### config.mk
export PLATFORM = ihp-sg13g2
export DESIGN_NAME = work_scheduler
export DESIGN_NICKNAME = d
export VERILOG_FILES = /design/src/rtl/work_scheduler_pkg.sv /design/src/rtl/work_scheduler_rr_arbiter.sv /design/src/rtl/work_scheduler.sv
export SDC_FILE = /design/constraint.sdc
export NUM_CORES = 1
export LEC_CHECK = 0
export ABC_AREA = 0
export BUFFER_PORTS_ARGS = -buffer_cell sg13g2_buf_1
export CAP_MARGIN = 30
export CORE_MARGIN = 22
export CORE_UTILIZATION = 50
export CTS_CLUSTER_SIZE = 8
export DETAILED_ROUTE_END_ITERATION = 16
export GPL_TIMING_DRIVEN = 0
export PLACE_DENSITY = 0.93
export SLEW_MARGIN = 5
export SYNTH_ARGS = -nofsm -noshare
export SYNTH_HDL_FRONTEND = slang
export SYNTH_SLANG_ARGS = --single-unit
### constraint.sdc
create_clock -name clk_i -period 1.4 [get_ports clk_i]
set_input_delay 0 -clock clk_i [delete_from_list [all_inputs] [get_ports clk_i]]
set_output_delay 0 -clock clk_i [all_outputs]
set_load 0.01 [all_outputs]
### src/rtl/work_scheduler_pkg.sv
// Shared types for the work scheduler: FSM state encoding and default sizing.
package work_scheduler_pkg;

  typedef enum logic [1:0] {
    ST_IDLE    = 2'd0,
    ST_COMPUTE = 2'd1,
    ST_WORK    = 2'd2,
    ST_RESPOND = 2'd3
  } state_e;

  localparam int DEF_WIDTH = 8;
  localparam int DEF_NREQ  = 4;
  localparam int DEF_IDW   = 2;

endpackage

### src/rtl/work_scheduler_rr_arbiter.sv
// Combinational round-robin arbiter: first valid request at or above ptr_i, wrapping.
// The pointer register itself lives in the caller.
module rr_arbiter #(
  parameter int NREQ = 4,
  parameter int IDW  = 2
) (
  input  logic [NREQ-1:0] req_i,
  input  logic [IDW-1:0]  ptr_i,
  output logic [NREQ-1:0] grant_o,
  output logic [IDW-1:0]  grant_idx_o,
  output logic            grant_valid_o
);

  logic [IDW-1:0] k_idx;
  logic           found;

  always_comb begin
    grant_o     = '0;
    grant_idx_o = '0;
    found       = 1'b0;
    k_idx       = '0;
    for (int i = 0; i < NREQ; i++) begin
      k_idx = IDW'((int'(ptr_i) + i) % NREQ);
      if (!found && req_i[k_idx]) begin
        found          = 1'b1;
        grant_o[k_idx] = 1'b1;
        grant_idx_o    = k_idx;
      end
    end
    grant_valid_o = found;
  end

endmodule

### src/rtl/work_scheduler.sv
// Shares one add + work-step datapath between NREQ requesters with round-robin
// arbitration; one operation in flight, result returned tagged with requester ID.
module work_scheduler
  import work_scheduler_pkg::*;
#(
  parameter int WIDTH = DEF_WIDTH,
  parameter int NREQ  = DEF_NREQ,
  parameter int IDW   = DEF_IDW
) (
  input  logic                  clk_i,
  input  logic                  rst_i,
  input  logic [NREQ-1:0]       req_valid_i,
  output logic [NREQ-1:0]       req_ready_o,
  input  logic [NREQ*WIDTH-1:0] req_a_i,
  input  logic [NREQ*WIDTH-1:0] req_b_i,
  output logic                  rsp_valid_o,
  input  logic                  rsp_ready_i,
  output logic [IDW-1:0]        rsp_id_o,
  output logic [WIDTH:0]        rsp_sum_o,
  output logic [WIDTH:0]        rsp_result_o,
  output logic                  busy_o,
  output state_e                dbg_state_o
);

  // Handshakes: a transfer happens in a cycle where valid and ready are both high.
  // req_ready_o is combinational from valid and may only rise in IDLE; rsp_valid_o
  // holds with stable payload until rsp_ready_i, and no request is taken that cycle.

  localparam logic [WIDTH:0] WORK_MASK = (WIDTH+1)'(1) << (WIDTH-1);

  state_e         state_q, state_d;
  logic [IDW-1:0] ptr_q, ptr_d;
  logic [IDW-1:0] id_q, id_d;
  logic [WIDTH-1:0] a_q, a_d, b_q, b_d;
  logic [WIDTH:0] sum_q, sum_d, result_q, result_d;

  logic [NREQ-1:0]  grant;
  logic [IDW-1:0]   grant_idx;
  logic             grant_valid;
  logic [WIDTH-1:0] a_sel, b_sel;
  logic [WIDTH:0]   work_x;

  rr_arbiter #(.NREQ(NREQ), .IDW(IDW)) u_arb (
    .req_i         (req_valid_i),
    .ptr_i         (ptr_q),
    .grant_o       (grant),
    .grant_idx_o   (grant_idx),
    .grant_valid_o (grant_valid)
  );

  always_comb begin
    a_sel = '0;
    b_sel = '0;
    for (int k = 0; k < NREQ; k++) begin
      if (grant[k]) begin
        a_sel = req_a_i[k*WIDTH +: WIDTH];
        b_sel = req_b_i[k*WIDTH +: WIDTH];
      end
    end
  end

  always_comb begin
    state_d     = state_q;
    ptr_d       = ptr_q;
    id_d        = id_q;
    a_d         = a_q;
    b_d         = b_q;
    sum_d       = sum_q;
    result_d    = result_q;
    req_ready_o = '0;
    work_x      = ~sum_q;
    case (state_q)
      ST_IDLE: begin
        if (grant_valid) begin
          req_ready_o = grant;
          a_d         = a_sel;
          b_d         = b_sel;
          id_d        = grant_idx;
          ptr_d       = (grant_idx == IDW'(NREQ-1)) ? '0 : grant_idx + IDW'(1);
          state_d     = ST_COMPUTE;
        end
      end
      ST_COMPUTE: begin
        sum_d   = {1'b0, a_q} + {1'b0, b_q};
        state_d = ST_WORK;
      end
      ST_WORK: begin
        result_d = (work_x | WORK_MASK) & ~sum_q;
        state_d  = ST_RESPOND;
      end
      ST_RESPOND: begin
        if (rsp_ready_i) state_d = ST_IDLE;
      end
      default: state_d = ST_IDLE;
    endcase
  end

  always_ff @(posedge clk_i or posedge rst_i) begin
    if (rst_i) begin
      state_q  <= ST_IDLE;
      ptr_q    <= '0;
      id_q     <= '0;
      a_q      <= '0;
      b_q      <= '0;
      sum_q    <= '0;
      result_q <= '0;
    end else begin
      state_q  <= state_d;
      ptr_q    <= ptr_d;
      id_q     <= id_d;
      a_q      <= a_d;
      b_q      <= b_d;
      sum_q    <= sum_d;
      result_q <= result_d;
    end
  end

  assign rsp_valid_o  = (state_q == ST_RESPOND);
  assign rsp_id_o     = id_q;
  assign rsp_sum_o    = sum_q;
  assign rsp_result_o = result_q;
  assign busy_o       = (state_q != ST_IDLE);
  assign dbg_state_o  = state_q;

endmodule

### ihp-sg13g2_excerpts/config.mk
# Some lines of ihp-sg13g2/config.mk
# A value set with ?= is a default, which the design's own settings replace.
export DONT_USE_CELLS += \
sg13g2_lgcp_1 \
sg13g2_sighold \
sg13g2_slgcp_1 \
sg13g2_dfrbp_2
export MIN_ROUTING_LAYER    ?= Metal2
export MAX_ROUTING_LAYER    ?= Metal5
### ihp-sg13g2_excerpts/tech.lef
# Some lines of ihp-sg13g2/lef/sg13g2_tech.lef
LAYER Metal1
  TYPE ROUTING ;
  DIRECTION HORIZONTAL ;
  PITCH 0.42 ;
  WIDTH 0.16 ;
END Metal1
LAYER Metal2
  TYPE ROUTING ;
  DIRECTION VERTICAL ;
  PITCH 0.48 ;
  WIDTH 0.20 ;
END Metal2
LAYER Metal3
  TYPE ROUTING ;
  DIRECTION HORIZONTAL ;
  PITCH 0.42 ;
  WIDTH 0.20 ;
END Metal3
LAYER Metal4
  TYPE ROUTING ;
  DIRECTION VERTICAL ;
  PITCH 0.48 ;
  WIDTH 0.20 ;
END Metal4
LAYER Metal5
  TYPE ROUTING ;
  DIRECTION HORIZONTAL ;
  PITCH 0.42 ;
  WIDTH 0.20 ;
END Metal5
# Some lines of ihp-sg13g2/lef/sg13g2_stdcell.lef
SITE CoreSite
  CLASS CORE ;
  SIZE 0.48 BY 3.78 ;
END CoreSite
### ihp-sg13g2_excerpts/setRC.tcl
# Some lines of ihp-sg13g2/setRC.tcl
# Resistance in kohm and capacitance in pF, per um of wire. Final timing uses extracted values instead.
set_layer_rc -layer Metal2 -resistance 2.53519E-03 -capacitance 1.69121E-04
set_layer_rc -layer Metal3 -resistance 1.54329E-03 -capacitance 1.82832E-04
set_layer_rc -layer Metal4 -resistance 6.31424E-04 -capacitance 1.66454E-04
set_layer_rc -layer Metal5 -resistance 6.84051E-04 -capacitance 8.57431E-05
set_wire_rc -signal -resistance 2.07259E-03 -capacitance 1.73072E-04
set_wire_rc -clock -resistance 2.48603E-03 -capacitance 1.44812E-04
### ihp-sg13g2_excerpts/cells.lib
/* Excerpt of the cell library that the flow read, with its values unchanged. Cells: for some kinds
   of gate, the type with the most total area after synthesis. It also covers part of the worst
   setup path after layout. Some of that path's arcs have their delay table, with only the index
   points near the path's slews and loads. Of an arc's conditions, only those that set its delay on
   the path are kept. Further tables are examples, with their first few index points only. Other
   cells, attributes and tables are omitted. */
/* ihp-sg13g2/lib/sg13g2_stdcell_typ_1p20V_25C.lib */
library (sg13g2_stdcell_typ_1p20V_25C) {
  delay_model : table_lookup;
  capacitive_load_unit (1,pf);
  leakage_power_unit : "1pW";
  time_unit : "1ns";
  voltage_unit : "1V";
  input_threshold_pct_fall : 50;
  input_threshold_pct_rise : 50;
  nom_temperature : 25;
  nom_voltage : 1.2;
  output_threshold_pct_fall : 50;
  output_threshold_pct_rise : 50;
  slew_lower_threshold_pct_fall : 20;
  slew_lower_threshold_pct_rise : 20;
  slew_upper_threshold_pct_fall : 80;
  slew_upper_threshold_pct_rise : 80;
  operating_conditions (sg13g2_stdcell_typ_1p20V_25C) {
    process : 1;
    temperature : 25;
    voltage : 1.2;
  }
  power_lut_template (POWER_7x7ds1) {
    variable_1 : input_transition_time;
    variable_2 : total_output_net_capacitance;
  }
  lu_table_template (TIMING_DELAY_7x7ds1) {
    variable_1 : input_net_transition;
    variable_2 : total_output_net_capacitance;
  }
  power_lut_template (passive_POWER_7x1ds1) {
    variable_1 : input_transition_time;
  }
  cell (sg13g2_a22oi_1) {
    area : 10.8486;
    cell_leakage_power : 138.865;
    pin (Y) {
      direction : "output";
      function : "!((A1*A2)+(B1*B2))";
      max_capacitance : 0.3;
      timing () {
        related_pin : "A2";
        timing_sense : negative_unate;
        timing_type : combinational;
        when : "(A1 * B1)";
        cell_rise (TIMING_DELAY_7x7ds1) {
          index_1 ("0.0186, 0.0966, 0.174");
          index_2 ("0.001, 0.0234, 0.039");
          values ( \
            "0.0613914, 0.19217, 0.281642", \
            "0.0914372, 0.225951, 0.315976", \
            "0.110246, 0.254308, 0.345001" \
          );
        }
      }
      internal_power () {
        related_pin : "B2";
        rise_power (POWER_7x7ds1) {
          index_1 ("0.0186, 0.0966");
          index_2 ("0.001, 0.0234");
          values ( \
            "0.00281697, 0.00308297", \
            "0.0025287, 0.00283682" \
          );
        }
      }
    }
    pin (A1) {
      direction : "input";
      capacitance : 0.00310361;
    }
    pin (A2) {
      direction : "input";
      capacitance : 0.00309569;
    }
    pin (B1) {
      direction : "input";
      capacitance : 0.00303787;
    }
    pin (B2) {
      direction : "input";
      capacitance : 0.00301539;
    }
  }
  cell (sg13g2_buf_1) {
    area : 7.2576;
    pin (X) {
      direction : "output";
      function : "A";
      max_capacitance : 0.3;
      timing () {
        related_pin : "A";
        timing_sense : positive_unate;
        timing_type : combinational;
        cell_fall (TIMING_DELAY_7x7ds1) {
          index_1 ("0.0186, 0.0966");
          index_2 ("0.001, 0.0234");
          values ( \
            "0.0526983, 0.107891", \
            "0.0854813, 0.142136" \
          );
        }
      }
    }
    pin (A) {
      direction : "input";
      capacitance : 0.00226339;
    }
  }
  cell (sg13g2_buf_4) {
    area : 14.5152;
    pin (X) {
      direction : "output";
      function : "A";
      max_capacitance : 1.2;
      timing () {
        related_pin : "A";
        timing_sense : positive_unate;
        timing_type : combinational;
        cell_fall (TIMING_DELAY_7x7ds1) {
          index_1 ("0.0186, 0.0966, 0.174");
          index_2 ("0.001, 0.0936");
          values ( \
            "0.0624446, 0.126646", \
            "0.0998451, 0.165055", \
            "0.124525, 0.191821" \
          );
        }
      }
    }
    pin (A) {
      direction : "input";
      capacitance : 0.00370215;
    }
  }
  cell (sg13g2_dfrbpq_1) {
    area : 48.9888;
    cell_leakage_power : 510.516;
    pin (Q) {
      direction : "output";
      function : "IQ";
      max_capacitance : 0.3;
      timing () {
        related_pin : "CLK";
        timing_sense : non_unate;
        timing_type : rising_edge;
        cell_fall (TIMING_DELAY_7x7ds1) {
          index_1 ("0.0186, 0.0966, 0.174");
          index_2 ("0.001, 0.0234");
          values ( \
            "0.154285, 0.209118", \
            "0.191894, 0.246853", \
            "0.217177, 0.272107" \
          );
        }
      }
    }
    pin (CLK) {
      direction : "input";
      capacitance : 0.00276968;
      internal_power () {
        rise_power (passive_POWER_7x1ds1) {
          index_1 ("0.0186, 0.0966");
          values ( \
            "0.0110468, 0.0106605" \
          );
        }
      }
    }
    pin (D) {
      direction : "input";
      capacitance : 0.00141962;
    }
    pin (RESET_B) {
      direction : "input";
      capacitance : 0.00508666;
    }
    ff (IQ,IQN) {
      clear : "RESET_B'";
      clocked_on : "CLK";
      next_state : "D";
    }
  }
  cell (sg13g2_inv_1) {
    area : 5.4432;
    cell_leakage_power : 63.0032;
    pin (Y) {
      direction : "output";
      function : "!(A)";
      max_capacitance : 0.3;
    }
    pin (A) {
      direction : "input";
      capacitance : 0.00286745;
    }
  }
  cell (sg13g2_nand2_1) {
    area : 7.2576;
    cell_leakage_power : 81.2456;
    pin (Y) {
      direction : "output";
      function : "!(A*B)";
      max_capacitance : 0.3;
    }
    pin (A) {
      direction : "input";
      capacitance : 0.00288593;
    }
    pin (B) {
      direction : "input";
      capacitance : 0.00297812;
    }
  }
  cell (sg13g2_o21ai_1) {
    area : 9.072;
    cell_leakage_power : 126.64;
    pin (Y) {
      direction : "output";
      function : "!((A1+A2)*B1)";
      max_capacitance : 0.3;
    }
    pin (A1) {
      direction : "input";
      capacitance : 0.00337155;
    }
    pin (A2) {
      direction : "input";
      capacitance : 0.0033406;
    }
    pin (B1) {
      direction : "input";
      capacitance : 0.00320963;
    }
  }
  cell (sg13g2_or2_1) {
    area : 9.072;
    pin (X) {
      direction : "output";
      function : "(A+B)";
      max_capacitance : 0.3;
      timing () {
        related_pin : "A";
        timing_sense : positive_unate;
        timing_type : combinational;
        cell_fall (TIMING_DELAY_7x7ds1) {
          index_1 ("0.0186, 0.0966");
          index_2 ("0.001, 0.0234");
          values ( \
            "0.0927283, 0.157376", \
            "0.122088, 0.187558" \
          );
        }
      }
    }
    pin (A) {
      direction : "input";
      capacitance : 0.00246875;
    }
    pin (B) {
      direction : "input";
      capacitance : 0.00229712;
    }
  }
}
Yosys cells after proc, flatten, opt, wreduce, memory -nomap -nowiden
Index checks and enable logic that the tools add are counted.
- word-level logic and storage cells: 87
- output and inout port bits: 28
- register bits: 40
- input port bits: 71
- $add $sub $neg: 5
- equality and inequality tests: 6
- bitwise gates (word level): 5
- reduce and logical (&&, ||, !) cells: 14
- muxes and demuxes: 42
- $lt $le $gt $ge: 8
- operators with widths (kind ; number):
    $mux 8 ; 8
    $mux 4 ; 6
    $mux 2 ; 7
    $lt 2x3->1 const B ; 4
    $mux 1 ; 12
    $or 4x4->4 ; 3
    $add 8x8->9 ; 1
    $and 9x9->9 ; 1
    $not 9->9 ; 1
    $bmux 1 s2 ; 4
    $demux 1 s2 ; 4
    $ge 2x1->1 const B ; 4
    $pmux 2 s4 ; 1
    $logic_and 1x1->1 ; 7
    $eq 2x2->1 const B ; 3
    $add 2x1->2 const B ; 2
    $add 2x2->2 const B ; 2
    $reduce_and 2->1 ; 2
    $logic_not 1->1 ; 3
    $eq 2x1->1 const B ; 1
    $logic_not 2->1 ; 1
    $ne 2x1->1 const B ; 1
    $ne 2x2->1 const B ; 1
    $reduce_bool 2->1 ; 1

Depth between registers and ports, before layout
- word-level depth: 16
- gate-level depth with buffers: 8
- mapped depth without buffers: 6

By module
From an unflattened synthesis, not the netlist that was laid out.
- cell total of the unflattened synthesis: 297
- area, all modules: 4445.2 µm²
- by module, submodules not included (module ; times used ; sequential area each (µm²) ; area an instance (µm²) ; cells each):
    work_scheduler ; 1 ; 1959.6 ; 4142.2 ; 266
    rr_arbiter ; 1 ; 0.0 ; 303.0 ; 31

Worst setup path after synthesis
No wires, ideal clock.
- kind: reg-to-reg
- start point: reg ptr_q[1]
- end point: reg a_q[0]
- data required time: 1.271 ns
- arrival: 0.897 ns
- cell stages (with the launch flop): 7
- period minus slack after synthesis: 1.026 ns
- setup time: 0.129 ns
- buffers on the path: 2
- path slack: 0.374 ns
- cell sequence: dfrbpq_1 -> a21o_1 -> a221oi_1 -> buf_2 -> buf_2 -> a221oi_1 -> a22oi_1
- cells in the longest elaborated chain, start to end: 16
- elaborated cells on any way between the ends: 53
- those cells by class: 3 x add/sub; 8 x order compare; 28 x mux; 3 x bitwise; 11 x reduce/logical
- RTL lines (what ; line ; text):
    start: declaration ; work_scheduler.sv:32 ; logic [IDW-1:0] ptr_q, ptr_d;
    start signal: assignment ; work_scheduler.sv:109 ; ptr_q <= ptr_d;
    parallel branches: the longest is 16 deep, another holds $lt 2x3->1 ; -- ;
    end signal: assignment ; work_scheduler.sv:103 ; a_q <= '0;
    end signal: assignment ; work_scheduler.sv:111 ; a_q <= a_d;
    end: declaration ; work_scheduler.sv:34 ; logic [WIDTH-1:0] a_q, a_d, b_q, b_d;
Parallel ways; which one is timed is not known. The select of a mux whose other input is x is not followed.
A chain may end at the register's enable or synchronous reset.

Final worst setup path
- start point: reg state_q[0], in the netlist dbg_state_o[0]
- end point: reg a_q[7]
- cells in the longest elaborated chain, start to end: 2
- RTL lines (what ; line ; text):
    start: declaration ; work_scheduler.sv:31 ; state_e state_q, state_d;
    start signal: assignment ; work_scheduler.sv:108 ; state_q <= state_d;
    $logic_not 2->1 ; work_scheduler.sv:72 ; case (state_q)
    $reduce_and 2->1 (no line) ; -- ;
No other way between the ends.

The excerpt's cells in the synthesized netlist
- instances and area (cell type ; number ; area (µm²)):
    dfrbpq_1 ; 40 ; 1959.6
    a22oi_1 ; 35 ; 379.7
    o21ai_1 ; 27 ; 244.9
    nand2_1 ; 30 ; 217.7
    inv_1 ; 23 ; 125.2
    buf_1 ; 7 ; 50.8
    buf_4 ; 2 ; 29.0
    or2_1 ; 2 ; 18.1
    types not in the excerpt (17) ; 98 ; 1094.1
    all cells ; 264 ; 4119.2

Cell delays on the worst setup path of the routed design
With extracted wires. A load is pins plus wire; the timer also models wire resistance, so a delay can differ from the table's value at that load.
- kind: reg-to-reg
- clock arrival at the launching flip-flop: 0.2244 ns
- arc by arc (cell type ; arc ; edges ; input wire delay (ns) ; input slew (ns) ; load capacitance (pF) ; cell delay (ns)):
    dfrbpq_1 ; CLK->Q ; rise->fall ; 0.0000 ; 0.0398 ; 0.0065 ; 0.1779
    buf_2 ; A->X ; fall->fall ; 0.0000 ; 0.0292 ; 0.0301 ; 0.1050
    or2_2 ; A->X ; fall->fall ; 0.0004 ; 0.0580 ; 0.0262 ; 0.1791
    or2_1 ; A->X ; fall->fall ; 0.0006 ; 0.0673 ; 0.0031 ; 0.1172
    buf_1 ; A->X ; fall->fall ; 0.0000 ; 0.0291 ; 0.0116 ; 0.0834
    buf_4 ; A->X ; fall->fall ; 0.0001 ; 0.0448 ; 0.0174 ; 0.0863
    buf_2 ; A->X ; fall->fall ; 0.0000 ; 0.0283 ; 0.0432 ; 0.1222
    buf_2 ; A->X ; fall->fall ; 0.0001 ; 0.0783 ; 0.0180 ; 0.1119
    buf_2 ; A->X ; fall->fall ; 0.0001 ; 0.0408 ; 0.0440 ; 0.1289
    a22oi_1 ; A2->Y ; fall->rise ; 0.0008 ; 0.0799 ; 0.0048 ; 0.1077
- arrival: 1.4462 ns
- data required time: 1.4902 ns
- path slack: 0.0440 ns

==> impl_metrics.ini <==
[cells_and_area]
layout_commonest_cell = buf_1
fin_area_um2 = 5660
post-route-util = 0.721
antennaDiodeCount = 0
ff_latch_area_um2 = 1960
area_growth_pct = 37.3
drive_gt1_frac = 0.0907
multi_input_area_um2 = 1880
nNetsFinal = 492
fillers = 347
final_cell_mix = 116 x buf_1, 38 x dfrbpq_1, 35 x a22oi_1, 30 x nand2_1, 27 x o21ai_1

[logic_synthesis]
ys_seq_area_frac = 0.476
netlist_instances = 264
syn_area_um2 = 4120
synthMuxAreaShare = 0.00440
syn-num-nets = 335
synth_comb_area_leader = compound AO/OA/AOI/OAI gates
synth.distinct_cells = 25
yosys.area_share.simple = 0.144
yosysTopAreaCellShare = 0.476
synth.ff_latch_count = 40
synth_xor_area_frac = 0.0423
ys_top_cells_by_area = dfrbpq_1 48%, a22oi_1 9.2%, a221oi_1 7.8%
synth_top_cell_by_area = dfrbpq_1
synth-compound-area-share = 0.265
yosys_warnings = 1
avgSynthCellArea_um2 = 15.6

[detailed_routing]
drtPass1Iterations = 4
wl_metal4_mm = 1.02
drtAntennaViolNets = 0
wl_mm = 12.2
num_vias = 2691
metal3_length_mm = 5.22
avgViaCountPerCell = 6.42
wire_per_inst_um = 29.0
first_iter_violations = 217
metal2_length_mm = 5.91
remaining_drc_errors = 0

[sta]
fin_setup_tns_ns = 0
relSlewSlack = 0.889
drv_fanout = 0
fin_crit_sh = 0.969
setup_violations = 0
slew_violations = 0
clock.fmax_mhz = 737
period_minus_slack_ns = 1.36
finalHoldViolCount = 0
grt_setup_unrepaired = yes
fin_ws_ns = 0.0440
worst_pin_slew_ns = 0.278
whs_ns = 0.0165
finClkSkew_ns = 0.00297

[grt]
grt-ovfl-total = 0
grt_max_degree = 9
grt_use_total = 0.0928
antenna_found_initial = 0
grt_pass1_vias = 2607
grt_first_pass_wirelength_mm = 18.1

[worst_setup_path]
worstSetupPathType = flip-flop to flip-flop
path_max_fanout = 8
startpoint_type = flip-flop
arrival_ns = 1.45
r2r_cells = 9
critical_path_required_ns = 1.49
crit_path_end_kind = flip-flop

[floorplan]
start_util = 0.525
row_count = 23
die_w_um = 135
well_tap_count = 0
pin_count = 99
die_area_um2 = 18200
core-area_um2 = 7850
die_y_um = 135

[place]
place_congestion = 0.595
io_buffers = 98
place_area_um2 = 4980
place_ws_ns = -0.146
dp_hpwl_mm = 9.42

[power_and_ir_drop]
switching_share = 0.333
clockPowerShare = 0.089
p_per_area_nw_per_um2 = 940
p_int_w = 0.00355
seq_power_share = 0.491
leakage_nw = 180
ir_drop_mv = 5.84
switchingPower_w = 0.00177
pwr-share-comb = 0.420

[cts]
h-tree-depth = 3
clock-sinks = 40
cts_buffers = 9
clock_latency_ns = 0.23
clkSlewWorstSetupHoldPaths_ns = 0.04
tritoncts = done
cts-root-buf = buf_4
clock_path_buffers = 2

[hold_path]
whs_path_depth = 3
hold_path.class = input pin to flip-flop

[job]
maxCapViolations = 0

[run_status]
status = completed
-- registers in the layout (all words and copies together) (netlist names) --
register / flops
dbg_state_o: 2
rsp_id_o: 2
rsp_result_o: 9
ptr_q: 2
rsp_sum_o: 9
b_q: 8
a_q: 8
-- kinds of logic after synthesis --
group,after synthesis
mux,1
flops,40
simple gates,72
compound gates,98
buf+inv,41
xor+xnor,12
-- critical path: stages, from the launching register on --
cell,delay [ns]
dfrbpq_1,0.18
buf_2,0.11
or2_2,0.18
or2_1,0.12
buf_1,0.08
buf_4,0.09
buf_2,0.12
buf_2,0.11
buf_2,0.13
a22oi_1,0.11
-- cell usage after synthesis --
cell type	count
a22oi_1	35
buf_1	7
nor2b_1	2
o21ai_1	27
nor3_1	6
inv_1	23
and2_1	8
buf_2	8
a21oi_2	1
xnor2_1	8
mux2_1	1
buf_4	2
a21oi_1	9
a21o_1	4
nor4_1	1
a221oi_1	22
nor2_1	9
nand3b_1	2
inv_2	1
nand2b_1	7
dfrbpq_1	40
xor2_1	4
nand3_1	5
or2_1	2
nand2_1	30
-- cell type report --
class,count,area share
Sequential cell,40,0.347
Multi-Input combinational cell,183,0.333
Timing Repair Buffer,146,0.241
Buffer,17,0.0324
Inverter,24,0.0237
Clock buffer,9,0.0231
-- what timing repair did --
item / 4_1_cts / 5_1_grt
resized for setup: 15 / 14
hold endpoints to repair: 14 / 1
endpoints found under the setup margin: 14 / 15
hold buffers: 24 / 1
setup buffers: 0 / 2
pin swaps: 0 / 2
-- power by group through the flow --
stage	sequential (W)	clock [W]	combinational, W
floorplan	0.00263	0	0.00132
global placement	0.00260	0	0.00185
detailed placement	0.00262	0	0.00203
CTS	0.00261	0.000483	0.00213
global route	0.00265	0.000518	0.00247
finish	0.00261	0.000472	0.00223
-- stage by stage --
stage / std cells / power, W
2_1_floorplan: 264 / 0.00394
3_3_place_gp: 362 / 0.00445
3_5_place_dp: 383 / 0.00465
4_1_cts: 416 / 0.00523
5_1_grt: 419 / 0.00564
6_report: 419 / 0.00532
-- final timing paths --
kind	slack, ns	start	to
worst max-delay path	0.04	dbg_state_o[0]$_DFFE_PP0P_	a_q[7]$_DFFE_PP0P_
worst min-delay path	0.02	req_a_i[6]	a_q[6]$_DFFE_PP0P_
worst max register to register	0.04	dbg_state_o[0]$_DFFE_PP0P_	a_q[7]$_DFFE_PP0P_
worst min register to register	0.29	rsp_result_o[4]$_DFFE_PP0P_	rsp_result_o[4]$_DFFE_PP0P_
max in group asynchronous	0.67	rst_i	b_q[0]$_DFFE_PP0P_
min in group asynchronous	0.19	rst_i	dbg_state_o[0]$_DFFE_PP0P_
-- metal layers --
metal,up-vias,part of all wire,global-route usage
Metal5,-,0.0019,0
Metal4,2,0.084,0.00845
Metal3,162,0.43,0.136
Metal2,1222,0.49,0.241
Metal1,1305,-,-
Note: power is estimated with default switching activity, not from simulation.
